File: src/rtl/window_scheduler_pkg.sv
// -----------------------------------------------------------------------------
// window_scheduler_pkg
//
// Shared definitions for the sliding-window scheduler:
//   - default grid geometry (image size, window side, stride, address width)
//   - classifier handshake timeout default
//   - helper functions deriving the row stride and last window origin
//   - FSM state encoding
//   - saturating counter helper
// -----------------------------------------------------------------------------
package window_scheduler_pkg;

  // Default geometry of the integral image and the window grid.
  localparam int IMG_W_DEF   = 160;
  localparam int IMG_H_DEF   = 120;
  localparam int WIN_DEF     = 24;
  localparam int STEP_DEF    = 4;
  localparam int ADDR_W_DEF  = 15;
  localparam int TIMEOUT_DEF = 4095;

  // Buffer address distance between two consecutive window rows.
  // Only ever evaluated on constants, so no multiplier is built.
  function automatic int calc_row_stride(input int step, input int img_w);
    return step * img_w;
  endfunction

  // Last legal window origin along one axis.
  function automatic int calc_last_pos(input int extent, input int win);
    return extent - win;
  endfunction

  // FSM encoding, kept as plain constants so older tools and waveform
  // viewers see stable numeric values.
  typedef logic [2:0] state_t;
  localparam state_t S_IDLE    = 3'd0;
  localparam state_t S_ISSUE   = 3'd1;
  localparam state_t S_WAIT    = 3'd2;
  localparam state_t S_ADVANCE = 3'd3;
  localparam state_t S_DONE    = 3'd4;

  // 8-bit increment that sticks at 255 instead of wrapping.
  function automatic logic [7:0] sat_inc8(input logic [7:0] v);
    return (v == 8'hFF) ? v : v + 8'd1;
  endfunction

endpackage

File: src/rtl/window_timeout_counter.sv
// -----------------------------------------------------------------------------
// window_timeout_counter
//
// Down-counter guarding a start/done handshake. Loaded with LOAD_VAL, it
// counts down while i_dec is high and parks at zero. o_expired is high
// whenever the count is zero; the owner qualifies it with its own wait state.
//
// Ports:
//   clk        in   clock
//   rst_n      in   asynchronous active-low reset (count -> 0)
//   i_load     in   load LOAD_VAL (has priority over i_dec)
//   i_dec      in   decrement by one, saturating at zero
//   o_expired  out  count is zero
// -----------------------------------------------------------------------------
module window_timeout_counter #(
  parameter int WIDTH    = 12,
  parameter int LOAD_VAL = 4095
) (
  input  logic clk,
  input  logic rst_n,
  input  logic i_load,
  input  logic i_dec,
  output logic o_expired
);

  localparam logic [WIDTH-1:0] LOAD_CNT = WIDTH'(LOAD_VAL);
  localparam logic [WIDTH-1:0] CNT_ONE  = WIDTH'(1);

  logic [WIDTH-1:0] r_count;

  // NOTE: state registers use non-blocking (<=) so every flop samples the
  // pre-edge values and simulation matches the synthesized netlist.
  always_ff @(posedge clk or negedge rst_n) begin
    if (!rst_n) begin
      r_count <= '0;
    end else if (i_load) begin
      r_count <= LOAD_CNT;
    end else if (i_dec && (r_count != '0)) begin
      r_count <= r_count - CNT_ONE;
    end
  end

  assign o_expired = (r_count == '0);

endmodule

File: src/rtl/window_scheduler.sv
// -----------------------------------------------------------------------------
// window_scheduler
//
// Walks the cascade classifier over every sliding-window position of the
// integral image, one window per start/done handshake, in raster order with
// x fastest. Counts positive windows (saturating), remembers the first hit,
// flags windows whose classifier answer never came, and flags frames that
// arrived while a scan was still running.
//
// Ports:
//   clk              in   pixel clock, single domain
//   rst_n            in   asynchronous active-low reset
//   frame_ready      in   pulse: integral image ready, start a scan
//   win_start        out  pulse: evaluate window at win_origin
//   win_origin       out  top-left buffer address, y*IMG_W + x
//   win_x / win_y    out  window origin coordinates
//   win_done         in   pulse: classifier finished current window
//   win_hit          in   classifier verdict, qualified by win_done
//   scan_busy        out  scan in progress (through the DONE cycle)
//   scan_done        out  pulse: scan finished
//   hit_count        out  positive windows this scan, saturating at 255
//   first_hit_x/_y   out  origin of the first positive window
//   first_hit_valid  out  at least one positive window this scan
//   timeout_err      out  sticky: a window timed out this scan
//   overrun          out  sticky: frame_ready arrived during a scan
// -----------------------------------------------------------------------------
module window_scheduler
  import window_scheduler_pkg::*;
#(
  parameter int IMG_W   = IMG_W_DEF,
  parameter int IMG_H   = IMG_H_DEF,
  parameter int WIN     = WIN_DEF,
  parameter int STEP    = STEP_DEF,
  parameter int ADDR_W  = ADDR_W_DEF,
  parameter int TIMEOUT = TIMEOUT_DEF
) (
  input  logic              clk,
  input  logic              rst_n,
  input  logic              frame_ready,
  output logic              win_start,
  output logic [ADDR_W-1:0] win_origin,
  output logic [7:0]        win_x,
  output logic [6:0]        win_y,
  input  logic              win_done,
  input  logic              win_hit,
  output logic              scan_busy,
  output logic              scan_done,
  output logic [7:0]        hit_count,
  output logic [7:0]        first_hit_x,
  output logic [6:0]        first_hit_y,
  output logic              first_hit_valid,
  output logic              timeout_err,
  output logic              overrun
);

  // ---------------------------------------------------------------------------
  // Grid constants, sized to the registers they are compared/added with.
  // ---------------------------------------------------------------------------
  localparam logic [7:0]        LAST_X      = 8'(calc_last_pos(IMG_W, WIN));
  localparam logic [6:0]        LAST_Y      = 7'(calc_last_pos(IMG_H, WIN));
  localparam logic [7:0]        STEP_X      = 8'(STEP);
  localparam logic [6:0]        STEP_Y      = 7'(STEP);
  localparam logic [ADDR_W-1:0] ORIGIN_STEP = ADDR_W'(STEP);
  localparam logic [ADDR_W-1:0] ROW_STRIDE  = ADDR_W'(calc_row_stride(STEP, IMG_W));
  localparam int                TO_W        = $clog2(TIMEOUT + 1);

  // ---------------------------------------------------------------------------
  // Registers
  // ---------------------------------------------------------------------------
  state_t            r_state;
  logic [7:0]        r_x;
  logic [6:0]        r_y;
  logic [ADDR_W-1:0] r_origin;
  logic [ADDR_W-1:0] r_row_base;   // origin of the first window of this row
  logic [7:0]        r_hit_count;
  logic [7:0]        r_first_x;
  logic [6:0]        r_first_y;
  logic              r_first_valid;
  logic              r_timeout_err;
  logic              r_overrun;

  // ---------------------------------------------------------------------------
  // Decodes
  // ---------------------------------------------------------------------------
  logic              w_issue;
  logic              w_wait;
  logic              w_expired;
  logic              w_row_end;
  logic              w_last_win;
  logic [ADDR_W-1:0] w_next_row;

  assign w_issue    = (r_state == S_ISSUE);
  assign w_wait     = (r_state == S_WAIT);
  assign w_row_end  = (r_x == LAST_X);
  assign w_last_win = w_row_end && (r_y == LAST_Y);
  assign w_next_row = r_row_base + ROW_STRIDE;

  // The counter is loaded in ISSUE so the first WAIT cycle sees TIMEOUT;
  // it then counts one per WAIT cycle and expires on reaching zero.
  window_timeout_counter #(
    .WIDTH    (TO_W),
    .LOAD_VAL (TIMEOUT)
  ) u_timeout (
    .clk       (clk),
    .rst_n     (rst_n),
    .i_load    (w_issue),
    .i_dec     (w_wait),
    .o_expired (w_expired)
  );

  // ---------------------------------------------------------------------------
  // Scan FSM and datapath
  // ---------------------------------------------------------------------------
  always_ff @(posedge clk or negedge rst_n) begin
    if (!rst_n) begin
      r_state       <= S_IDLE;
      r_x           <= '0;
      r_y           <= '0;
      r_origin      <= '0;
      r_row_base    <= '0;
      r_hit_count   <= '0;
      r_first_x     <= '0;
      r_first_y     <= '0;
      r_first_valid <= 1'b0;
      r_timeout_err <= 1'b0;
      r_overrun     <= 1'b0;
    end else begin
      case (r_state)
        S_IDLE: begin
          if (frame_ready) begin
            r_x           <= '0;
            r_y           <= '0;
            r_origin      <= '0;
            r_row_base    <= '0;
            r_hit_count   <= '0;
            r_first_x     <= '0;
            r_first_y     <= '0;
            r_first_valid <= 1'b0;
            r_timeout_err <= 1'b0;
            r_overrun     <= 1'b0;
            r_state       <= S_ISSUE;
          end
        end

        S_ISSUE: begin
          r_state <= S_WAIT;
        end

        S_WAIT: begin
          // A done arriving in the expiry cycle wins over the timeout.
          if (win_done) begin
            if (win_hit) begin
              r_hit_count <= sat_inc8(r_hit_count);
              if (!r_first_valid) begin
                r_first_x     <= r_x;
                r_first_y     <= r_y;
                r_first_valid <= 1'b1;
              end
            end
            r_state <= S_ADVANCE;
          end else if (w_expired) begin
            r_timeout_err <= 1'b1;
            r_state       <= S_ADVANCE;
          end
        end

        S_ADVANCE: begin
          if (w_last_win) begin
            r_state <= S_DONE;
          end else begin
            if (w_row_end) begin
              r_x        <= '0;
              r_y        <= r_y + STEP_Y;
              r_origin   <= w_next_row;
              r_row_base <= w_next_row;
            end else begin
              r_x      <= r_x + STEP_X;
              r_origin <= r_origin + ORIGIN_STEP;
            end
            r_state <= S_ISSUE;
          end
        end

        S_DONE: begin
          r_state <= S_IDLE;
        end

        default: begin
          r_state <= S_IDLE;
        end
      endcase

      // A new frame while a scan is running is dropped and only flagged.
      if (frame_ready && (r_state != S_IDLE)) begin
        r_overrun <= 1'b1;
      end
    end
  end

  // ---------------------------------------------------------------------------
  // Outputs: straight decodes of registered state, no combinational inputs.
  // ---------------------------------------------------------------------------
  assign win_start       = w_issue;
  assign win_origin      = r_origin;
  assign win_x           = r_x;
  assign win_y           = r_y;
  assign scan_busy       = (r_state != S_IDLE);
  assign scan_done       = (r_state == S_DONE);
  assign hit_count       = r_hit_count;
  assign first_hit_x     = r_first_x;
  assign first_hit_y     = r_first_y;
  assign first_hit_valid = r_first_valid;
  assign timeout_err     = r_timeout_err;
  assign overrun         = r_overrun;

endmodule

File: config.mk
export PLATFORM = ihp-sg13g2
export DESIGN_NAME = window_scheduler
export DESIGN_NICKNAME = d
export VERILOG_FILES = /design/src/rtl/window_scheduler_pkg.sv /design/src/rtl/window_timeout_counter.sv /design/src/rtl/window_scheduler.sv
export SDC_FILE = /design/constraint.sdc
export NUM_CORES = 1
export LEC_CHECK = 0
export ABC_AREA = 1
export BUFFER_PORTS_ARGS = -buffer_cell sg13g2_buf_2
export CAP_MARGIN = 25
export CORE_AREA = 20 20 148 151
export DETAILED_ROUTE_END_ITERATION = 7
export DIE_AREA = 0 0 168 171
export HOLD_SLACK_MARGIN = 0.05
export SETUP_SLACK_MARGIN = 0.02
export SYNTH_ARGS = -nofsm -noshare
export SYNTH_HDL_FRONTEND = slang
export SYNTH_SLANG_ARGS = --single-unit
File: constraint.sdc
create_clock -name clk -period 3.75 [get_ports clk]
set_input_delay 0.375 -clock clk [delete_from_list [all_inputs] [get_ports clk]]
set_output_delay 0.375 -clock clk [all_outputs]
set_load 0.02 [all_outputs]
File: ihp-sg13g2_excerpts/config.mk
# Excerpt of ihp-sg13g2/config.mk
# A value set with ?= is a default, which the design's own settings replace.
export DONT_USE_CELLS += \
sg13g2_lgcp_1 \
sg13g2_sighold \
sg13g2_slgcp_1 \
sg13g2_dfrbp_2
export MIN_ROUTING_LAYER    ?= Metal2
export MAX_ROUTING_LAYER    ?= Metal5
File: ihp-sg13g2_excerpts/tech.lef
# Excerpt of ihp-sg13g2/lef/sg13g2_tech.lef
LAYER Metal1
  TYPE ROUTING ;
  DIRECTION HORIZONTAL ;
  PITCH 0.42 ;
  WIDTH 0.16 ;
END Metal1
LAYER Metal2
  TYPE ROUTING ;
  DIRECTION VERTICAL ;
  PITCH 0.48 ;
  WIDTH 0.20 ;
END Metal2
LAYER Metal3
  TYPE ROUTING ;
  DIRECTION HORIZONTAL ;
  PITCH 0.42 ;
  WIDTH 0.20 ;
END Metal3
LAYER Metal4
  TYPE ROUTING ;
  DIRECTION VERTICAL ;
  PITCH 0.48 ;
  WIDTH 0.20 ;
END Metal4
LAYER Metal5
  TYPE ROUTING ;
  DIRECTION HORIZONTAL ;
  PITCH 0.42 ;
  WIDTH 0.20 ;
END Metal5
# Excerpt of ihp-sg13g2/lef/sg13g2_stdcell.lef
SITE CoreSite
  CLASS CORE ;
  SIZE 0.48 BY 3.78 ;
END CoreSite
File: ihp-sg13g2_excerpts/setRC.tcl
# Excerpt of ihp-sg13g2/setRC.tcl
# Resistance in kohm and capacitance in pF, per um of wire. Final timing uses extracted values instead.
set_layer_rc -layer Metal2 -resistance 2.53519E-03 -capacitance 1.69121E-04
set_layer_rc -layer Metal3 -resistance 1.54329E-03 -capacitance 1.82832E-04
set_layer_rc -layer Metal4 -resistance 6.31424E-04 -capacitance 1.66454E-04
set_layer_rc -layer Metal5 -resistance 6.84051E-04 -capacitance 8.57431E-05
set_wire_rc -signal -resistance 2.07259E-03 -capacitance 1.73072E-04
set_wire_rc -clock -resistance 2.48603E-03 -capacitance 1.44812E-04
File: ihp-sg13g2_excerpts/cells.lib
/* An excerpt, not the whole library; the values are those that the flow read. Cells: for some kinds
   of gate, the type with the most instances after synthesis (run 1). Some cells of the worst setup
   path after layout (run 1) are included. Some of that path's arcs have their delay table, with
   only the index points near the path's slews and loads. Where several tables fit an arc's edges,
   the slowest sets its delay; tables that set no delay on this path are left out. Other cells,
   attributes and tables are omitted. */
/* ihp-sg13g2/lib/sg13g2_stdcell_typ_1p20V_25C.lib */
library (sg13g2_stdcell_typ_1p20V_25C) {
  delay_model : table_lookup;
  capacitive_load_unit (1,pf);
  leakage_power_unit : "1pW";
  time_unit : "1ns";
  voltage_unit : "1V";
  nom_temperature : 25;
  nom_voltage : 1.2;
  operating_conditions (sg13g2_stdcell_typ_1p20V_25C) {
    process : 1;
    temperature : 25;
    voltage : 1.2;
  }
  lu_table_template (TIMING_DELAY_7x7ds1) {
    variable_1 : input_net_transition;
    variable_2 : total_output_net_capacitance;
  }
  cell (sg13g2_a21oi_2) {
    area : 14.5152;
    pin (Y) {
      direction : "output";
      function : "!((A1*A2)+B1)";
      timing () {
        related_pin : "B1";
        timing_sense : negative_unate;
        timing_type : combinational;
        when : "(A1 * !A2)";
        cell_rise (TIMING_DELAY_7x7ds1) {
          index_1 ("0.0966, 0.174");
          index_2 ("0.001, 0.0468");
          values ( \
            "0.0660543, 0.212434", \
            "0.0811689, 0.246335" \
          );
        }
      }
    }
    pin (A1) {
      direction : "input";
      capacitance : 0.00581304;
      rise_capacitance : 0.00575811;
      fall_capacitance : 0.00586796;
    }
    pin (A2) {
      direction : "input";
      capacitance : 0.00608028;
      rise_capacitance : 0.00617136;
      fall_capacitance : 0.0059892;
    }
    pin (B1) {
      direction : "input";
      capacitance : 0.00564011;
      rise_capacitance : 0.00578165;
      fall_capacitance : 0.00549856;
    }
  }
  cell (sg13g2_buf_1) {
    area : 7.2576;
    pin (X) {
      direction : "output";
      function : "A";
      timing () {
        related_pin : "A";
        timing_sense : positive_unate;
        timing_type : combinational;
        cell_rise (TIMING_DELAY_7x7ds1) {
          index_1 ("0.0966, 0.174");
          index_2 ("0.0234, 0.039");
          values ( \
            "0.149228, 0.192875", \
            "0.170779, 0.214343" \
          );
        }
      }
    }
    pin (A) {
      direction : "input";
      capacitance : 0.00226339;
      rise_capacitance : 0.00229273;
      fall_capacitance : 0.00223405;
    }
  }
  cell (sg13g2_dfrbpq_1) {
    area : 48.9888;
    cell_leakage_power : 510.516;
    pin (Q) {
      direction : "output";
      function : "IQ";
      timing () {
        related_pin : "CLK";
        timing_sense : non_unate;
        timing_type : rising_edge;
        cell_rise (TIMING_DELAY_7x7ds1) {
          index_1 ("0.0186, 0.0966, 0.174");
          index_2 ("0.001, 0.0234");
          values ( \
            "0.156312, 0.221556", \
            "0.193883, 0.259702", \
            "0.219552, 0.28525" \
          );
        }
      }
    }
    pin (CLK) {
      direction : "input";
      capacitance : 0.00276968;
      rise_capacitance : 0.00296935;
      fall_capacitance : 0.00253673;
    }
    pin (D) {
      direction : "input";
      capacitance : 0.00141962;
      rise_capacitance : 0.00140953;
      fall_capacitance : 0.00142972;
    }
    pin (RESET_B) {
      direction : "input";
      capacitance : 0.00508666;
      rise_capacitance : 0.00509659;
      fall_capacitance : 0.00507838;
    }
    ff (IQ,IQN) {
      clear : "RESET_B'";
      clocked_on : "CLK";
      next_state : "D";
    }
  }
  cell (sg13g2_inv_1) {
    area : 5.4432;
    cell_leakage_power : 63.0032;
    pin (Y) {
      direction : "output";
      function : "!(A)";
    }
    pin (A) {
      direction : "input";
      capacitance : 0.00286745;
      rise_capacitance : 0.0029192;
      fall_capacitance : 0.00281571;
    }
  }
  cell (sg13g2_inv_2) {
    area : 7.2576;
    pin (Y) {
      direction : "output";
      function : "!(A)";
      timing () {
        related_pin : "A";
        timing_sense : negative_unate;
        timing_type : combinational;
        cell_fall (TIMING_DELAY_7x7ds1) {
          index_1 ("0.0966, 0.174, 0.3294");
          index_2 ("0.001, 0.0468, 0.078");
          values ( \
            "0.0342181, 0.117249, 0.15504", \
            "0.0429622, 0.15119, 0.195612", \
            "0.0539328, 0.201876, 0.259013" \
          );
        }
      }
    }
    pin (A) {
      direction : "input";
      capacitance : 0.00567488;
      rise_capacitance : 0.0057764;
      fall_capacitance : 0.00557335;
    }
  }
  cell (sg13g2_nand2_1) {
    area : 7.2576;
    cell_leakage_power : 81.2456;
    pin (Y) {
      direction : "output";
      function : "!(A*B)";
    }
    pin (A) {
      direction : "input";
      capacitance : 0.00288593;
      rise_capacitance : 0.00292764;
      fall_capacitance : 0.00284422;
    }
    pin (B) {
      direction : "input";
      capacitance : 0.00297812;
      rise_capacitance : 0.00309603;
      fall_capacitance : 0.0028602;
    }
  }
  cell (sg13g2_nor2_2) {
    area : 10.8864;
    pin (Y) {
      direction : "output";
      function : "!(A+B)";
      timing () {
        related_pin : "B";
        timing_sense : negative_unate;
        timing_type : combinational;
        cell_rise (TIMING_DELAY_7x7ds1) {
          index_1 ("0.0186, 0.0966");
          index_2 ("0.001, 0.0234, 0.039");
          values ( \
            "0.0310609, 0.0993172, 0.144975", \
            "0.0515849, 0.133242, 0.179925" \
          );
        }
      }
    }
    pin (A) {
      direction : "input";
      capacitance : 0.00580332;
      rise_capacitance : 0.0057576;
      fall_capacitance : 0.00584904;
    }
    pin (B) {
      direction : "input";
      capacitance : 0.00560432;
      rise_capacitance : 0.00575112;
      fall_capacitance : 0.00545751;
    }
  }
  cell (sg13g2_o21ai_1) {
    area : 9.072;
    cell_leakage_power : 126.64;
    pin (Y) {
      direction : "output";
      function : "!((A1+A2)*B1)";
    }
    pin (A1) {
      direction : "input";
      capacitance : 0.00337155;
      rise_capacitance : 0.00346418;
      fall_capacitance : 0.00327892;
    }
    pin (A2) {
      direction : "input";
      capacitance : 0.0033406;
      rise_capacitance : 0.00352754;
      fall_capacitance : 0.00315366;
    }
    pin (B1) {
      direction : "input";
      capacitance : 0.00320963;
      rise_capacitance : 0.00329962;
      fall_capacitance : 0.00311964;
    }
  }
}
* After elaboration in Yosys (flattened, before gate mapping) *
Cells that the tools add are included.

word-level totals
  memories = 0
  register bits = 86
  output and inout bits = 59
  latch bits = 0
  bits in read-only memories = 0
  input bits = 5
  bits in writable memories = 0

operators by class
  reductions and logical operators = 20
  bitwise gates (word level) = 0
  div/mod/pow operators = 0
  muxes and demuxes = 43
  shifts and indexed selects = 0
  add/sub/neg operators = 6
  equality and inequality tests = 17
  $lt $le $gt $ge = 0
  multipliers = 0

operators with widths
  cell                                                                   number
  15-bit two-way mux                                                     5
  8-bit two-way mux                                                      9
  15-bit one-hot mux with 2 select lines                                 2
  8-bit one-hot mux with 2 select lines                                  3
  7-bit two-way mux                                                      6
  7-bit one-hot mux with 2 select lines                                  2
  12-bit two-way mux                                                     2
  2-bit != test (second input constant)                                  9
  8-bit == test (second input constant)                                  2
  15-bit by 10-bit adder with 15-bit output (second input constant)      1
  15-bit by 3-bit adder with 15-bit output (second input constant)       1
  12-bit zero test                                                       1
  3-bit two-way mux                                                      4
  3-bit one-hot mux with 4 select lines                                  1
  4-bit AND reduction                                                    3
  12-bit nonzero test                                                    1
  12-bit by 1-bit subtractor with 12-bit output (second input constant)  1
  5-bit AND reduction                                                    2
  2-bit nonzero test                                                     5
  8-bit by 1-bit adder with 8-bit output (second input constant)         1
  8-bit by 3-bit adder with 8-bit output (second input constant)         1
  7-bit by 3-bit adder with 7-bit output (second input constant)         1
  7-bit == test (second input constant)                                  1
  1-bit two-way mux                                                      7
  other kinds (10)                                                       15

* Logic depth before layout (Yosys ltp) *
Gate-level depths: netlist (run 1).

  depth in word-level cells = 5
  gate-level depth with buffers = 13
  mapped depth without buffers = 13

* By module *
From an unflattened synthesis (run 1), not the netlist that was laid out.

unflattened totals
  cell total of the unflattened synthesis = 443
  area, all modules = 6515.4 sq um

modules (own cells, without submodules)
  module                  cells an instance  times used  area each (sq um)  sequential area each (sq um)
  window_scheduler        345                1           5236.2             2841.4
  window_timeout_counter  98                 1           1279.2             587.9

* Worst setup path after synthesis (run 1) *
No wires, ideal clock.

  path type = register to register
  start = register r_x[7], in the netlist win_x[7]
  end = register r_origin[6], in the netlist win_origin[6]
  period minus slack after synthesis = 1452 ps
  slack = 2298 ps
  cell stages (with the launch flop) = 9
  data arrival time = 1314 ps
  required time = 3612 ps
  library setup time = 138 ps
  cell sequence = dfrbpq_1 > nand2_1 > nor4_2 > a21oi_2 > nor2_2 > nor2_2 > buf_4 > buf_4 > a221oi_1

on the way
  word-level cells in the longest chain between the ends = 4

ends and longest elaborated chain
  element                                                                        line                                             text
  start: declaration                                                             window_scheduler.sv:71                           logic [7:0] r_x;
  start signal: assignment                                                       window_scheduler.sv:177                          r_x <= r_x + STEP_X;
  8-bit == test *                                                                window_scheduler.sv:94                           assign w_row_end = (r_x == LAST_X);
  15-bit two-way mux or 1-bit logical AND (tied branches)                        window_scheduler.sv:171, window_scheduler.sv:95
  15-bit two-way mux or 2-bit != test (tied branches)                            --
  15-bit one-hot mux with 2 select lines or 3-bit AND reduction (tied branches)  --
  end signal: assignment                                                         window_scheduler.sv:174                          r_origin <= w_next_row;
  end signal: assignment                                                         window_scheduler.sv:178                          r_origin <= r_origin + ORIGIN_STEP;
  end: declaration                                                               window_scheduler.sv:73                           logic [ADDR_W-1:0] r_origin;

Every way passes the cells marked *; elsewhere a longest branch is shown, timed or not. The select of a mux whose other input is x is not followed.
A chain may end at the register's enable or synchronous reset.

* Worst setup path in the final report (run 1) *
  start = register r_state[1]
  end = register r_row_base[10]

on the way
  word-level cells in the longest chain between the ends = 3

ends and longest elaborated chain
  element                                                                      line                     text
  start: declaration                                                           window_scheduler.sv:70   state_t r_state;
  start signal: assignment                                                     window_scheduler.sv:116  r_state <= S_IDLE;
  start signal: assignment                                                     window_scheduler.sv:141  r_state <= S_ISSUE;
  start signal: assignment                                                     window_scheduler.sv:146  r_state <= S_WAIT;
  3-bit by 2-bit == test with 1-bit output or 3-bit zero test (tied branches)  window_scheduler.sv:128  case (r_state)
  2-bit != test (no line) or 2-bit nonzero test (tied branches)                --
  4-bit AND reduction (no line)                                                --
  end signal: assignment                                                       window_scheduler.sv:175  r_row_base <= w_next_row;
  end: declaration                                                             window_scheduler.sv:74   logic [ADDR_W-1:0] r_row_base;

Several ways; a longest one is shown, not always the timed one.

* Cells and area after synthesis (run 1), for the excerpt's cell types *
cells by type
  cell type         number  total area (sq um)
  dfrbpq_1          70      3429.2
  inv_1             64      348.4
  nand2_1           63      457.2
  o21ai_1           43      390.1
  buf_1             13      94.3
  nor2_2            5       54.4
  inv_2             4       29.0
  a21oi_2           2       29.0
  other types (19)  163     1527.6
  total             427     6359.4

* Slew, load and delay along the final worst setup path (run 1) *
With extracted wires. A load is pins plus wire; the timer also models wire resistance, so a delay can differ from the table's value at that load.

start of the path
  path type = register to register
  clock arrival at the launching flip-flop = 0.3309 ns

arc by arc
  cell type  timing arc  edge in and out  input wire delay (ns)  input slew (ns)  output load (pF)  arc delay (ns)
  dfrbpq_1   CLK -> Q    rise -> rise     0.0000                 0.0335           0.0079            0.1837
  inv_1      A -> Y      rise -> fall     0.0001                 0.0422           0.0179            0.0710
  nor3_2     C -> Y      fall -> rise     0.0002                 0.0645           0.0418            0.2470
  inv_2      A -> Y      rise -> fall     0.0008                 0.2878           0.0419            0.1731
  a21oi_2    B1 -> Y     fall -> rise     0.0004                 0.1426           0.0188            0.1362
  nor2_2     B -> Y      rise -> fall     0.0001                 0.1149           0.0241            0.0941
  nor2_2     B -> Y      fall -> rise     0.0002                 0.0871           0.0325            0.1562
  buf_1      A -> X      rise -> rise     0.0003                 0.1532           0.0332            0.1920
  buf_1      A -> X      rise -> rise     0.0001                 0.1411           0.0335            0.1895
  nand3_1    A -> Y      rise -> fall     0.0004                 0.1424           0.0040            0.1004
  o21ai_1    B1 -> Y     fall -> rise     0.0000                 0.0904           0.0020            0.0524

end of the path
  data arrival time = 1.9290 ns
  required time = 3.9480 ns
  slack = 2.0191 ns

==> impl_metrics.prom, run 1 <==
# TYPE chip_impl_metric gauge
chip_impl_metric{name="slew_at_the_pin_closest_to_its_max_slew_limit",unit="ps"} 481.3
chip_impl_metric{name="initial_utilization",unit="%"} 39.93
chip_impl_metric{name="finish.net_count",unit=""} 522
chip_impl_info{name="startpoint_type",value="register"} 1
chip_impl_metric{name="power.density",unit="nW/µm²"} 348.6
chip_impl_metric{name="globalRouteOverflowTotal",unit=""} 0
chip_impl_metric{name="dpl_cell_area",unit="µm²"} 6953
chip_impl_metric{name="cts_hold_buf",unit=""} 0
chip_impl_metric{name="global_route_total_usage_across_every_layer",unit="%"} 5.954
chip_impl_metric{name="r2r_setup_slack",unit="ps"} 2020
chip_impl_metric{name="max-vdd-ir-drop",unit="mV"} 9.544
chip_impl_metric{name="cts_buffer_depth",unit=""} 2
chip_impl_metric{name="detail-route-antenna-nets",unit=""} 0
chip_impl_metric{name="seq_area_frac_synth",unit="%"} 53.92
chip_impl_metric{name="post-cts-setup-buffer-count",unit=""} 0
chip_impl_metric{name="pins_over_their_fanout_limit",unit=""} 1
chip_impl_metric{name="min_period",unit="ps"} 1731
chip_impl_metric{name="boundaryPins",unit=""} 64
chip_impl_metric{name="instance_count_of_the_mapped_netlist",unit=""} 427
chip_impl_metric{name="fp.dieArea",unit="µm²"} 28730
chip_impl_metric{name="row_count",unit=""} 33
chip_impl_metric{name="final_core_utilization",unit="%"} 46.46
chip_impl_metric{name="tns",unit="ps"} 0
chip_impl_metric{name="antenna_found_initial",unit=""} 0
chip_impl_metric{name="setup_violations_final",unit=""} 0
chip_impl_metric{name="maxClockFrequency",unit="GHz"} 0.5777
chip_impl_info{name="clock_root_cell",value="buf_4"} 1
chip_impl_metric{name="first_global_vias",unit=""} 3198
chip_impl_metric{name="post_route_cell_area",unit="µm²"} 7399
chip_impl_metric{name="critPathArrivalTime",unit="ps"} 1930
chip_impl_info{name="tritoncts",value="done"} 1
chip_impl_metric{name="number_of_hold_violations_in_the_final_report",unit=""} 0
chip_impl_metric{name="required_time_reported_for_the_critical_path_endpoint",unit="ps"} 3950
chip_impl_metric{name="grt_first_pass_wirelength",unit="µm"} 19630
chip_impl_metric{name="setup_skew_after_layout",unit="ps"} 6.794
chip_impl_info{name="hp-class",value="input pin to async pin"} 1
chip_impl_metric{name="ys_ff_latch",unit=""} 70
chip_impl_metric{name="post_cts.resized_instances",unit=""} 0
chip_impl_metric{name="ys_warn_count",unit=""} 1
chip_impl_metric{name="timing.final.max_slew_violations",unit=""} 0
chip_impl_metric{name="metal2_length",unit="µm"} 6538
chip_impl_metric{name="report.power.total",unit="mW"} 2.579
chip_impl_info{name="run_status",value="finished with violations"} 1
chip_impl_metric{name="route.vias.total",unit=""} 3044
chip_impl_metric{name="leakagePower",unit="nW"} 564.4
chip_impl_info{name="grt_setup_unrepaired",value="false"} 1
chip_impl_metric{name="metal4_length",unit="µm"} 230
chip_impl_metric{name="drt_pass1_iterations",unit=""} 4
chip_impl_metric{name="port-buffer-count",unit=""} 55
chip_impl_metric{name="nWellTaps",unit=""} 0
chip_impl_metric{name="slew-limit-headroom",unit="%"} 80.80
chip_impl_metric{name="maxCapViolations",unit=""} 0
chip_impl_metric{name="layout-drive-gt1-share",unit="%"} 16.57
chip_impl_metric{name="wire_per_inst",unit="µm"} 22.71
chip_impl_metric{name="fp.coreArea",unit="µm²"} 15930
chip_impl_info{name="synth_top_cells_by_count",value="dfrbpq_1, inv_1, nand2_1, o21ai_1, nor2_1"} 1
chip_impl_metric{name="globalplace.congestion",unit=""} 0.5047
chip_impl_info{name="timing_worst_setup_path_type",value="register to register"} 1
chip_impl_metric{name="fin_worst_hold_slack",unit="ps"} 237.3
chip_impl_info{name="failed_checks",value="fanout limit"} 1
chip_impl_info{name="synth_flop_cell",value="dfrbpq_1"} 1
chip_impl_metric{name="postSynthAreaPerCell",unit="µm²"} 14.89
chip_impl_metric{name="clkSlewWorstSetupHoldPaths",unit="ps"} 30
chip_impl_metric{name="detailedPlacementHpwl",unit="µm"} 9413
chip_impl_metric{name="dr_wl_metal3",unit="µm"} 5150
chip_impl_metric{name="htreeDepth",unit=""} 4
chip_impl_info{name="synthDominantAreaCellType",value="dfrbpq_1"} 1
chip_impl_info{name="most_common_cell_in_the_netlist",value="dfrbpq_1"} 1
chip_impl_metric{name="antenna_cells_inserted",unit=""} 0
chip_impl_metric{name="detailedRoute.firstIterationViolations",unit=""} 122
chip_impl_metric{name="route.detailed.drc",unit=""} 0
chip_impl_info{name="worstSetupEndpointType",value="register"} 1
chip_impl_metric{name="die_y",unit="µm"} 171
chip_impl_info{name="largest_cells_by_area_after_synthesis",value="dfrbpq_1, nand2_1, o21ai_1, inv_1, nor2_1"} 1
chip_impl_metric{name="critical_path_peak_fanout",unit=""} 8
chip_impl_metric{name="n_fill_cell",unit=""} 986
chip_impl_metric{name="clk-insertion-delay-late",unit="ps"} 330
chip_impl_metric{name="dieWidth",unit="µm"} 168
chip_impl_metric{name="synth_largest_type_area_fraction",unit="%"} 53.92
chip_impl_metric{name="post_drt_via_cell_ratio",unit=""} 5.798
chip_impl_metric{name="cts-buffers-inserted",unit=""} 17
chip_impl_metric{name="grt_max_degree",unit=""} 17
chip_impl_metric{name="area_growth_syn_to_layout",unit="%"} 16.35
chip_impl_metric{name="drt-total-wl",unit="µm"} 11920
chip_impl_metric{name="layout_worst_path_cycle_share",unit="%"} 46.16
chip_impl_metric{name="synthesis.area",unit="µm²"} 6359
chip_impl_metric{name="yosys.cell_types.count",unit=""} 27
chip_impl_metric{name="clock-sinks",unit=""} 70
sequential cells by signal, summed over array words and instances, names as in the netlist:
name	flops
win_origin	14
u_timeout.r_count	12
hit_count	8
r_row_base	8
first_hit_x	6
win_x	6
first_hit_y	5
win_y	5
r_state	3
first_hit_valid	1
overrun	1
timeout_err	1
cell type report:
| cell class | instances | area [µm²] | area share (%) |
|---|---|---|---|
| tie cells | 8 | 58.06 | 0.7847 |
| flip-flops and latches | 70 | 3429 | 46.35 |
| multi-input cells | 272 | 2408 | 32.54 |
| clock buffers | 17 | 391.9 | 5.297 |
| inverters | 68 | 377.4 | 5.101 |
| repair buffers | 80 | 680.4 | 9.196 |
| clock inverters | 10 | 54.43 | 0.7357 |
logic make-up after synthesis:
family | count (synthesis) | synth area share [%]
other | 1 | 0.1141
and+or+nand+nor | 184 | 24.28
AOI/OAI and AO/OA | 83 | 12.44
DFF | 70 | 53.92
buffers and inverters | 84 | 8.103
xor gates and xnor gates | 5 | 1.141
report_power, final:
group | internal, mW | switching (mW)
clock | 0.329 | 0.214
sequential | 1.27 | 0.0835
combinational | 0.217 | 0.470
cells in the final DEF, fill, tap and decap left out:
| cell type | netlist | routed |
|---|---|---|
| buf_4 | 3 | 1 |
| nand2_1 | 63 | 63 |
| nand3_1 | 31 | 31 |
| nor2_1 | 40 | 40 |
| a22oi_1 | 2 | 2 |
| nand3b_1 | 2 | 2 |
| nand2_2 | 2 | 2 |
| dfrbpq_1 | 70 | 70 |
| nor2b_1 | 3 | 3 |
| nand2b_1 | 8 | 8 |
| nor3_1 | 18 | 18 |
| nor4_1 | 1 | 1 |
| inv_1 | 64 | 74 |
| nor2_2 | 5 | 5 |
| a221oi_1 | 3 | 3 |
| nand4_1 | 7 | 7 |
| xnor2_1 | 5 | 5 |
| o21ai_1 | 43 | 43 |
| a21oi_1 | 31 | 31 |
| buf_8 | 0 | 16 |
| and3_1 | 2 | 2 |
| a21o_1 | 2 | 2 |
| tielo | 1 | 8 |
| nor4_2 | 1 | 1 |
| nor3_2 | 1 | 1 |
| inv_2 | 4 | 4 |
| a21oi_2 | 2 | 2 |
| buf_2 | 0 | 55 |
| buf_1 | 13 | 25 |
metrics by stage:
step | instances | setup slack, ps
finish | 525 | 2019
global route | 525 | 1807
floorplan | 434 | 2298
CTS | 525 | 2013
detailed placement | 498 | 2034
global placement | 498 | 2124
routing by layer:
layer   track usage (%)  vias to the layer above  share of wire (%)
Metal5                0                        -              0.025
Metal4                0                        2                1.9
Metal3            9.258                       41                 43
Metal2            15.34                     1382                 55
Metal1                -                     1619                  -
path summary, 6_finish.rpt:
path / cells after the start / end / startpoint
worst max-delay path: 10 / r_row_base[10]$_DFFE_PN0P_ / r_state[1]$_DFFE_PN0P_
worst min-delay path: 1 / hit_count[3]$_DFFE_PN0P_ / rst_n
worst max register to register: 10 / r_row_base[10]$_DFFE_PN0P_ / r_state[1]$_DFFE_PN0P_
worst min register to register: 2 / first_hit_x[6]$_DFFE_PN0P_ / first_hit_x[6]$_DFFE_PN0P_
max in group asynchronous: 4 / win_origin[12]$_DFFE_PN0P_ / rst_n
min in group clk: 3 / overrun$_DFFE_PN0P_ / frame_ready
worst max-delay path, stage by stage, from the launching register on:
cell and delay [ps]:
dfrbpq_1 180, inv_1 70, nor3_2 250, inv_2 170, a21oi_2 140, nor2_2 90
nor2_2 160, buf_1 190, buf_1 190, nand3_1 100, o21ai_1 50
No activity file was read; power rests on OpenSTA's default activity.
==> inputs of run 2 (changes only) <==
clock period = 1.7 ns   (was 3.75 ns; I/O delays follow)
==> impl_metrics.prom, run 2 (synthesis gave the netlist of run 1 again) <==
# TYPE chip_impl_metric gauge
chip_impl_info{name="run_status",value="finished with violations"} 1
chip_impl_info{name="failed_checks",value="fanout limit"} 1
chip_impl_metric{name="clock-sinks",unit=""} 70
chip_impl_metric{name="power_frac_seq",unit="%"} 51.8
chip_impl_metric{name="grt_max_degree",unit=""} 17
chip_impl_metric{name="fp.coreArea",unit="µm²"} 15930
chip_impl_info{name="cpMostUsedCell",value="nor2_1"} 1
chip_impl_metric{name="maxCapViolations",unit=""} 0
chip_impl_metric{name="layout_worst_path_cycle_share",unit="%"} 87.31
chip_impl_metric{name="port-buffer-count",unit=""} 55
chip_impl_metric{name="setup_skew_after_layout",unit="ps"} 4.671
chip_impl_metric{name="setup_violations_final",unit=""} 0
chip_impl_metric{name="detailedRoute.firstIterationViolations",unit=""} 113
chip_impl_metric{name="slew_at_the_pin_closest_to_its_max_slew_limit",unit="ps"} 226.6
chip_impl_metric{name="layout-drive-gt1-share",unit="%"} 16.98
chip_impl_metric{name="total_switching_power",unit="mW"} 1.702
chip_impl_metric{name="max-vdd-ir-drop",unit="mV"} 18.03
chip_impl_metric{name="buffers_and_inverters_on_the_worst_path",unit=""} 3
chip_impl_metric{name="route.detailed.drc",unit=""} 0
chip_impl_metric{name="route.vias.total",unit=""} 3054
chip_impl_info{name="layout.cells.most_common_list",value="inv_1, dfrbpq_1, nand2_1"} 1
chip_impl_metric{name="global_route_total_usage_across_every_layer",unit="%"} 5.954
chip_impl_info{name="most_common_cell_after_layout_fill_and_taps_aside",value="inv_1"} 1
chip_impl_metric{name="timing.final.max_slew_violations",unit=""} 0
chip_impl_metric{name="clk-insertion-delay-late",unit="ps"} 330
chip_impl_metric{name="critPathMaxStageDelay",unit="ps"} 200
chip_impl_metric{name="metal4_length",unit="µm"} 233
chip_impl_metric{name="power.clock.fraction",unit="%"} 20.6
chip_impl_metric{name="grt_first_pass_wirelength",unit="µm"} 19630
chip_impl_metric{name="nWellTaps",unit=""} 0
chip_impl_metric{name="wire_per_inst",unit="µm"} 22.57
chip_impl_metric{name="power.density",unit="nW/µm²"} 764.2
chip_impl_metric{name="htreeDepth",unit=""} 4
chip_impl_info{name="worstSetupEndpointType",value="register"} 1
chip_impl_metric{name="post_drt_via_cell_ratio",unit=""} 5.698
chip_impl_metric{name="dpl_cell_area",unit="µm²"} 7031
chip_impl_metric{name="min_period",unit="ps"} 1484
chip_impl_metric{name="largest_register_ff_count",unit=""} 14
chip_impl_metric{name="fp.dieArea",unit="µm²"} 28730
chip_impl_info{name="startpoint_type",value="register"} 1
chip_impl_info{name="hp-class",value="input pin to register"} 1
chip_impl_metric{name="boundaryPins",unit=""} 64
chip_impl_metric{name="maxClockFrequency",unit="GHz"} 0.6737
chip_impl_metric{name="area_growth_syn_to_layout",unit="%"} 18.09
chip_impl_metric{name="cts-buffers-inserted",unit=""} 17
chip_impl_metric{name="antenna_cells_inserted",unit=""} 0
chip_impl_metric{name="internal-power",unit="mW"} 4.037
chip_impl_metric{name="required_time_reported_for_the_critical_path_endpoint",unit="ps"} 1900
chip_impl_metric{name="critical_path_peak_fanout",unit=""} 7
chip_impl_metric{name="dr_wl_metal3",unit="µm"} 5188
chip_impl_info{name="timing_worst_setup_path_type",value="register to register"} 1
chip_impl_metric{name="slew-limit-headroom",unit="%"} 90.96
chip_impl_metric{name="pwr-share-comb",unit="%"} 27.6
chip_impl_metric{name="globalRouteOverflowTotal",unit=""} 0
chip_impl_metric{name="critPathArrivalTime",unit="ps"} 1680
chip_impl_metric{name="metal2_length",unit="µm"} 6674
chip_impl_metric{name="post_cts.resized_instances",unit=""} 0
chip_impl_metric{name="detailedPlace.worstSlack",unit="ps"} 202.0
chip_impl_metric{name="antenna_found_initial",unit=""} 0
chip_impl_metric{name="detailedPlacementHpwl",unit="µm"} 9575
chip_impl_metric{name="leakagePower",unit="nW"} 560.7
chip_impl_metric{name="finalNonFillerCells",unit=""} 536
chip_impl_metric{name="cts_buffer_depth",unit=""} 2
chip_impl_info{name="tritoncts",value="done"} 1
chip_impl_metric{name="first_global_vias",unit=""} 3144
chip_impl_info{name="critical_path.top_delay_family",value="simple AND/OR/NAND/NOR gates"} 1
chip_impl_metric{name="tns",unit="ps"} 0
chip_impl_info{name="timing.critical_path.cells",value="nor2_1, nand2_1, nor2_1, buf_1, nor2_1, inv_1, nand3_1, buf_1, o21ai_1"} 1
chip_impl_metric{name="globalplace.congestion",unit=""} 0.5015
chip_impl_info{name="grt_setup_unrepaired",value="false"} 1
chip_impl_info{name="clock_root_cell",value="buf_4"} 1
chip_impl_metric{name="pins_over_their_fanout_limit",unit=""} 1
chip_impl_metric{name="finalWorstSetupSlack",unit="ps"} 215.7
chip_impl_metric{name="number_of_hold_violations_in_the_final_report",unit=""} 0
chip_impl_metric{name="r2r_setup_slack",unit="ps"} 220
chip_impl_metric{name="finish.net_count",unit=""} 533
chip_impl_metric{name="netSwitchingFraction",unit="%"} 29.65
chip_impl_metric{name="drt-total-wl",unit="µm"} 12100
chip_impl_metric{name="detail-route-antenna-nets",unit=""} 0
chip_impl_metric{name="initial_utilization",unit="%"} 39.93
chip_impl_metric{name="post_route_cell_area",unit="µm²"} 7510
chip_impl_info{name="timing.critical_path.slowest_stage_cell",value="dfrbpq_1"} 1
chip_impl_metric{name="die_y",unit="µm"} 171
chip_impl_metric{name="n_fill_cell",unit=""} 966
chip_impl_metric{name="dieWidth",unit="µm"} 168
chip_impl_metric{name="clkSlewWorstSetupHoldPaths",unit="ps"} 30
chip_impl_metric{name="dp_cells",unit=""} 507
chip_impl_metric{name="drt_pass1_iterations",unit=""} 4
chip_impl_metric{name="row_count",unit=""} 33
## run 2: cell types whose count changed in the layout (fill, tap and decap cells not counted), sizes merged
cell / before / now
buf: 97 / 106
dlygate4sd3: 0 / 2
## run 2: what timing repair did
action | in CTS | in global routing
endpoints found under the hold margin | 5 | 0
setup buffers | 0 | 0
hold buffers | 2 | 0
## run 2: layout make-up
type | count | area, µm² | area share, %
sequential | 70 | 3429 | 45.66
clock inverter | 10 | 54.43 | 0.7248
timing repair buffer | 91 | 791.1 | 10.53
tie | 8 | 58.06 | 0.7731
clock buffer | 17 | 391.9 | 5.219
multi-input combinational | 272 | 2408 | 32.06
inverter | 68 | 377.4 | 5.025
## run 2: through the flow
step	total power [mW]	util (%)	hold slack, ps
floorplan	3.995	-	266.1
detailed placement	4.594	44.14	281.5
CTS	5.792	47.15	55.08
global placement	4.555	44.14	276.6
global route	6.093	47.15	60.04
finish	5.739	47.15	61.55
## run 2: worst paths after layout
kind | depth (start not counted) | end | from
max in group asynchronous | 4 | first_hit_x[6]$_DFFE_PN0P_ | rst_n
max reg2reg | 9 | first_hit_x[3]$_DFFE_PN0P_ | r_state[2]$_DFFE_PN0P_
min in group asynchronous | 2 | hit_count[6]$_DFFE_PN0P_ | rst_n
max | 9 | first_hit_x[3]$_DFFE_PN0P_ | r_state[2]$_DFFE_PN0P_
min reg2reg | 2 | first_hit_x[4]$_DFFE_PN0P_ | first_hit_x[4]$_DFFE_PN0P_
min | 3 | first_hit_valid$_DFFE_PN0P_ | win_hit
## run 2: worst reg2reg max path, delay by kind of cell, from the launching register on
family / cells / stage delay [ps]
buffers and inverters: 3 / 430
AND/OR/NAND/NOR: 5 / 620
AO/OA/AOI/OAI: 1 / 100
flip-flops: 1 / 200
## run 2: layer usage
layer | track usage [%] | vias up | share of wire [%]
Metal3 | 9.101 | 53 | 43
Metal5 | 0 | - | 0
Metal2 | 15.55 | 1352 | 55
Metal4 | 0 | 0 | 1.9
Metal1 | - | 1649 | -
## run 2: power by group through the flow
stage / combinational (mW) / clock, mW / sequential [mW]
3_5_place_dp: 1.60 / 0 / 3.00
6_report: 1.58 / 1.18 / 2.97
4_1_cts: 1.61 / 1.21 / 2.97
3_3_place_gp: 1.57 / 0 / 2.99
5_1_grt: 1.80 / 1.29 / 3.01
2_1_floorplan: 0.897 / 0 / 3.10
==> inputs of run 3 (changes only) <==
PLACE_DENSITY_LB_ADDON = 0.3   (was not set)
==> impl_metrics.prom, run 3 (synthesis gave the netlist of run 1 again) <==
# TYPE chip_impl_metric gauge
chip_impl_metric{name="largest_register_ff_count",unit=""} 14
chip_impl_metric{name="pins_over_their_fanout_limit",unit=""} 1
chip_impl_metric{name="tns",unit="ps"} 0
chip_impl_metric{name="global_route_total_usage_across_every_layer",unit="%"} 5.892
chip_impl_metric{name="initial_utilization",unit="%"} 39.93
chip_impl_metric{name="detailedPlace.worstSlack",unit="ps"} 214.3
chip_impl_metric{name="critical_path_peak_fanout",unit=""} 4
chip_impl_metric{name="grt_first_pass_wirelength",unit="µm"} 19430
chip_impl_metric{name="nWellTaps",unit=""} 0
chip_impl_metric{name="critPathArrivalTime",unit="ps"} 1660
chip_impl_metric{name="cts-buffers-inserted",unit=""} 17
chip_impl_metric{name="total_switching_power",unit="mW"} 1.698
chip_impl_metric{name="detailedPlacementHpwl",unit="µm"} 9391
chip_impl_metric{name="setup_violations_final",unit=""} 0
chip_impl_metric{name="dpl_cell_area",unit="µm²"} 7018
chip_impl_info{name="most_common_cell_after_layout_fill_and_taps_aside",value="inv_1"} 1
chip_impl_metric{name="globalplace.congestion",unit=""} 0.5050
chip_impl_metric{name="grt_max_degree",unit=""} 17
chip_impl_metric{name="fp.dieArea",unit="µm²"} 28730
chip_impl_metric{name="drt_pass1_iterations",unit=""} 4
chip_impl_metric{name="die_y",unit="µm"} 171
chip_impl_info{name="layout.cells.most_common_list",value="inv_1, dfrbpq_1, nand2_1"} 1
chip_impl_metric{name="leakagePower",unit="nW"} 556.6
chip_impl_metric{name="number_of_hold_violations_in_the_final_report",unit=""} 0
chip_impl_metric{name="port-buffer-count",unit=""} 55
chip_impl_metric{name="clkSlewWorstSetupHoldPaths",unit="ps"} 30
chip_impl_metric{name="critPathMaxStageDelay",unit="ps"} 230
chip_impl_metric{name="antenna_cells_inserted",unit=""} 0
chip_impl_metric{name="required_time_reported_for_the_critical_path_endpoint",unit="ps"} 1910
chip_impl_metric{name="dp_cells",unit=""} 506
chip_impl_metric{name="report.power.total",unit="mW"} 5.734
chip_impl_info{name="run_status",value="finished with violations"} 1
chip_impl_metric{name="drt-total-wl",unit="µm"} 11940
chip_impl_metric{name="power.density",unit="nW/µm²"} 760.8
chip_impl_metric{name="clock-sinks",unit=""} 70
chip_impl_info{name="clock_root_cell",value="buf_4"} 1
chip_impl_metric{name="setup_skew_after_layout",unit="ps"} 3.347
chip_impl_metric{name="row_count",unit=""} 33
chip_impl_metric{name="internal-power",unit="mW"} 4.036
chip_impl_metric{name="route.detailed.drc",unit=""} 0
chip_impl_metric{name="maxCapViolations",unit=""} 0
chip_impl_metric{name="layout-drive-gt1-share",unit="%"} 16.57
chip_impl_info{name="failed_checks",value="fanout limit"} 1
chip_impl_info{name="timing.critical_path.cells",value="nand3_1, nor3_1, nand4_1, nor3_1, nand2_1, nand2_1, a21oi_1, a21oi_1"} 1
chip_impl_metric{name="finalWorstSetupSlack",unit="ps"} 250.9
chip_impl_metric{name="htreeDepth",unit=""} 4
chip_impl_metric{name="max-vdd-ir-drop",unit="mV"} 5.897
chip_impl_metric{name="pwr-share-comb",unit="%"} 27.5
chip_impl_metric{name="globalRouteOverflowTotal",unit=""} 0
chip_impl_metric{name="min_period",unit="ps"} 1449
chip_impl_metric{name="cts_buffer_depth",unit=""} 2
chip_impl_metric{name="power.clock.fraction",unit="%"} 20.7
chip_impl_metric{name="first_global_vias",unit=""} 3153
chip_impl_metric{name="power_frac_seq",unit="%"} 51.8
chip_impl_metric{name="detailedRoute.firstIterationViolations",unit=""} 155
chip_impl_info{name="tritoncts",value="done"} 1
chip_impl_metric{name="slew-limit-headroom",unit="%"} 90.45
chip_impl_metric{name="finalNonFillerCells",unit=""} 537
chip_impl_metric{name="boundaryPins",unit=""} 64
chip_impl_info{name="timing.critical_path.slowest_stage_cell",value="nand4_1"} 1
chip_impl_metric{name="area_growth_syn_to_layout",unit="%"} 18.52
chip_impl_metric{name="maxClockFrequency",unit="GHz"} 0.6901
chip_impl_metric{name="fp.coreArea",unit="µm²"} 15930
chip_impl_info{name="grt_setup_unrepaired",value="false"} 1
chip_impl_info{name="timing_worst_setup_path_type",value="register to register"} 1
chip_impl_metric{name="finish.net_count",unit=""} 534
chip_impl_metric{name="route.vias.total",unit=""} 3071
chip_impl_info{name="startpoint_type",value="register"} 1
chip_impl_metric{name="slew_at_the_pin_closest_to_its_max_slew_limit",unit="ps"} 239.4
chip_impl_metric{name="post_route_cell_area",unit="µm²"} 7537
chip_impl_metric{name="timing.final.max_slew_violations",unit=""} 0
chip_impl_info{name="hp-class",value="register to register"} 1
chip_impl_info{name="worstSetupEndpointType",value="register"} 1
chip_impl_metric{name="layout_worst_path_cycle_share",unit="%"} 85.24
chip_impl_metric{name="detail-route-antenna-nets",unit=""} 0
chip_impl_metric{name="wire_per_inst",unit="µm"} 22.24
chip_impl_metric{name="antenna_found_initial",unit=""} 0
chip_impl_metric{name="dieWidth",unit="µm"} 168
chip_impl_metric{name="netSwitchingFraction",unit="%"} 29.61
chip_impl_metric{name="post_drt_via_cell_ratio",unit=""} 5.719
chip_impl_metric{name="clk-insertion-delay-late",unit="ps"} 330
==> run 3: what timing repair did <==
item / CTS / global route
hold buffers: 3 / 1
setup endpoints to repair: 0 / 1
resized for setup: 0 / 1
setup buffers: 0 / 0
endpoints found under the hold margin: 6 / 1
==> run 3: final timing paths <==
path                                            startpoint                         end  slack (ps)  depth (start not counted)
worst min register to register  first_hit_x[4]$_DFFE_PN0P_  first_hit_x[4]$_DFFE_PN0P_         290                          2
worst min-delay path            first_hit_x[4]$_DFFE_PN0P_  first_hit_x[4]$_DFFE_PN0P_         290                          2
max in group asynchronous                            rst_n   win_origin[2]$_DFFE_PN0P_         740                          4
worst max register to register   win_origin[3]$_DFFE_PN0P_  win_origin[13]$_DFFE_PN0P_         250                          8
min in group asynchronous                            rst_n    hit_count[5]$_DFFE_PN0P_         420                          2
worst max-delay path             win_origin[3]$_DFFE_PN0P_  win_origin[13]$_DFFE_PN0P_         250                          8
==> run 3: final cells by class <==
cell class / count / area [µm²]
repair buffers: 92 / 811.0
flip-flops and latches: 70 / 3429
clock inverters: 10 / 54.43
multi-input cells: 272 / 2415
clock buffers: 17 / 391.9
tie cells: 8 / 58.06
inverters: 68 / 377.4
fillers: 968 / 8390
==> run 3: power groups by stage <==
stage | Clock (mW) | Combinational, mW | Sequential [mW]
2_1_floorplan | 0 | 0.897 | 3.10
3_3_place_gp | 0 | 1.56 | 2.99
3_5_place_dp | 0 | 1.58 | 3.00
4_1_cts | 1.21 | 1.60 | 2.97
5_1_grt | 1.28 | 1.79 | 3.01
6_report | 1.19 | 1.58 | 2.97
==> run 3: metal layers <==
layer	track usage, %	wire, µm
Metal2	15.52	6669
Metal3	8.908	5115
Metal4	0	157
Metal5	0	0
==> run 3: stage by stage <==
step	utilization [%]	hold WS, ps
after global routing	47.32	303.7
after global placement	44.06	278.6
final	47.32	287.0
after floorplan	-	266.1
after CTS	47.17	51.56
after detailed placement	44.06	280.0
==> run 3: worst max-delay path: cells and delay by family, from the launching register on <==
family / cells / cell delay (ps)
flip-flops: 1 / 200
AND/OR/NAND/NOR: 6 / 990
AO/OA/AOI/OAI: 2 / 130
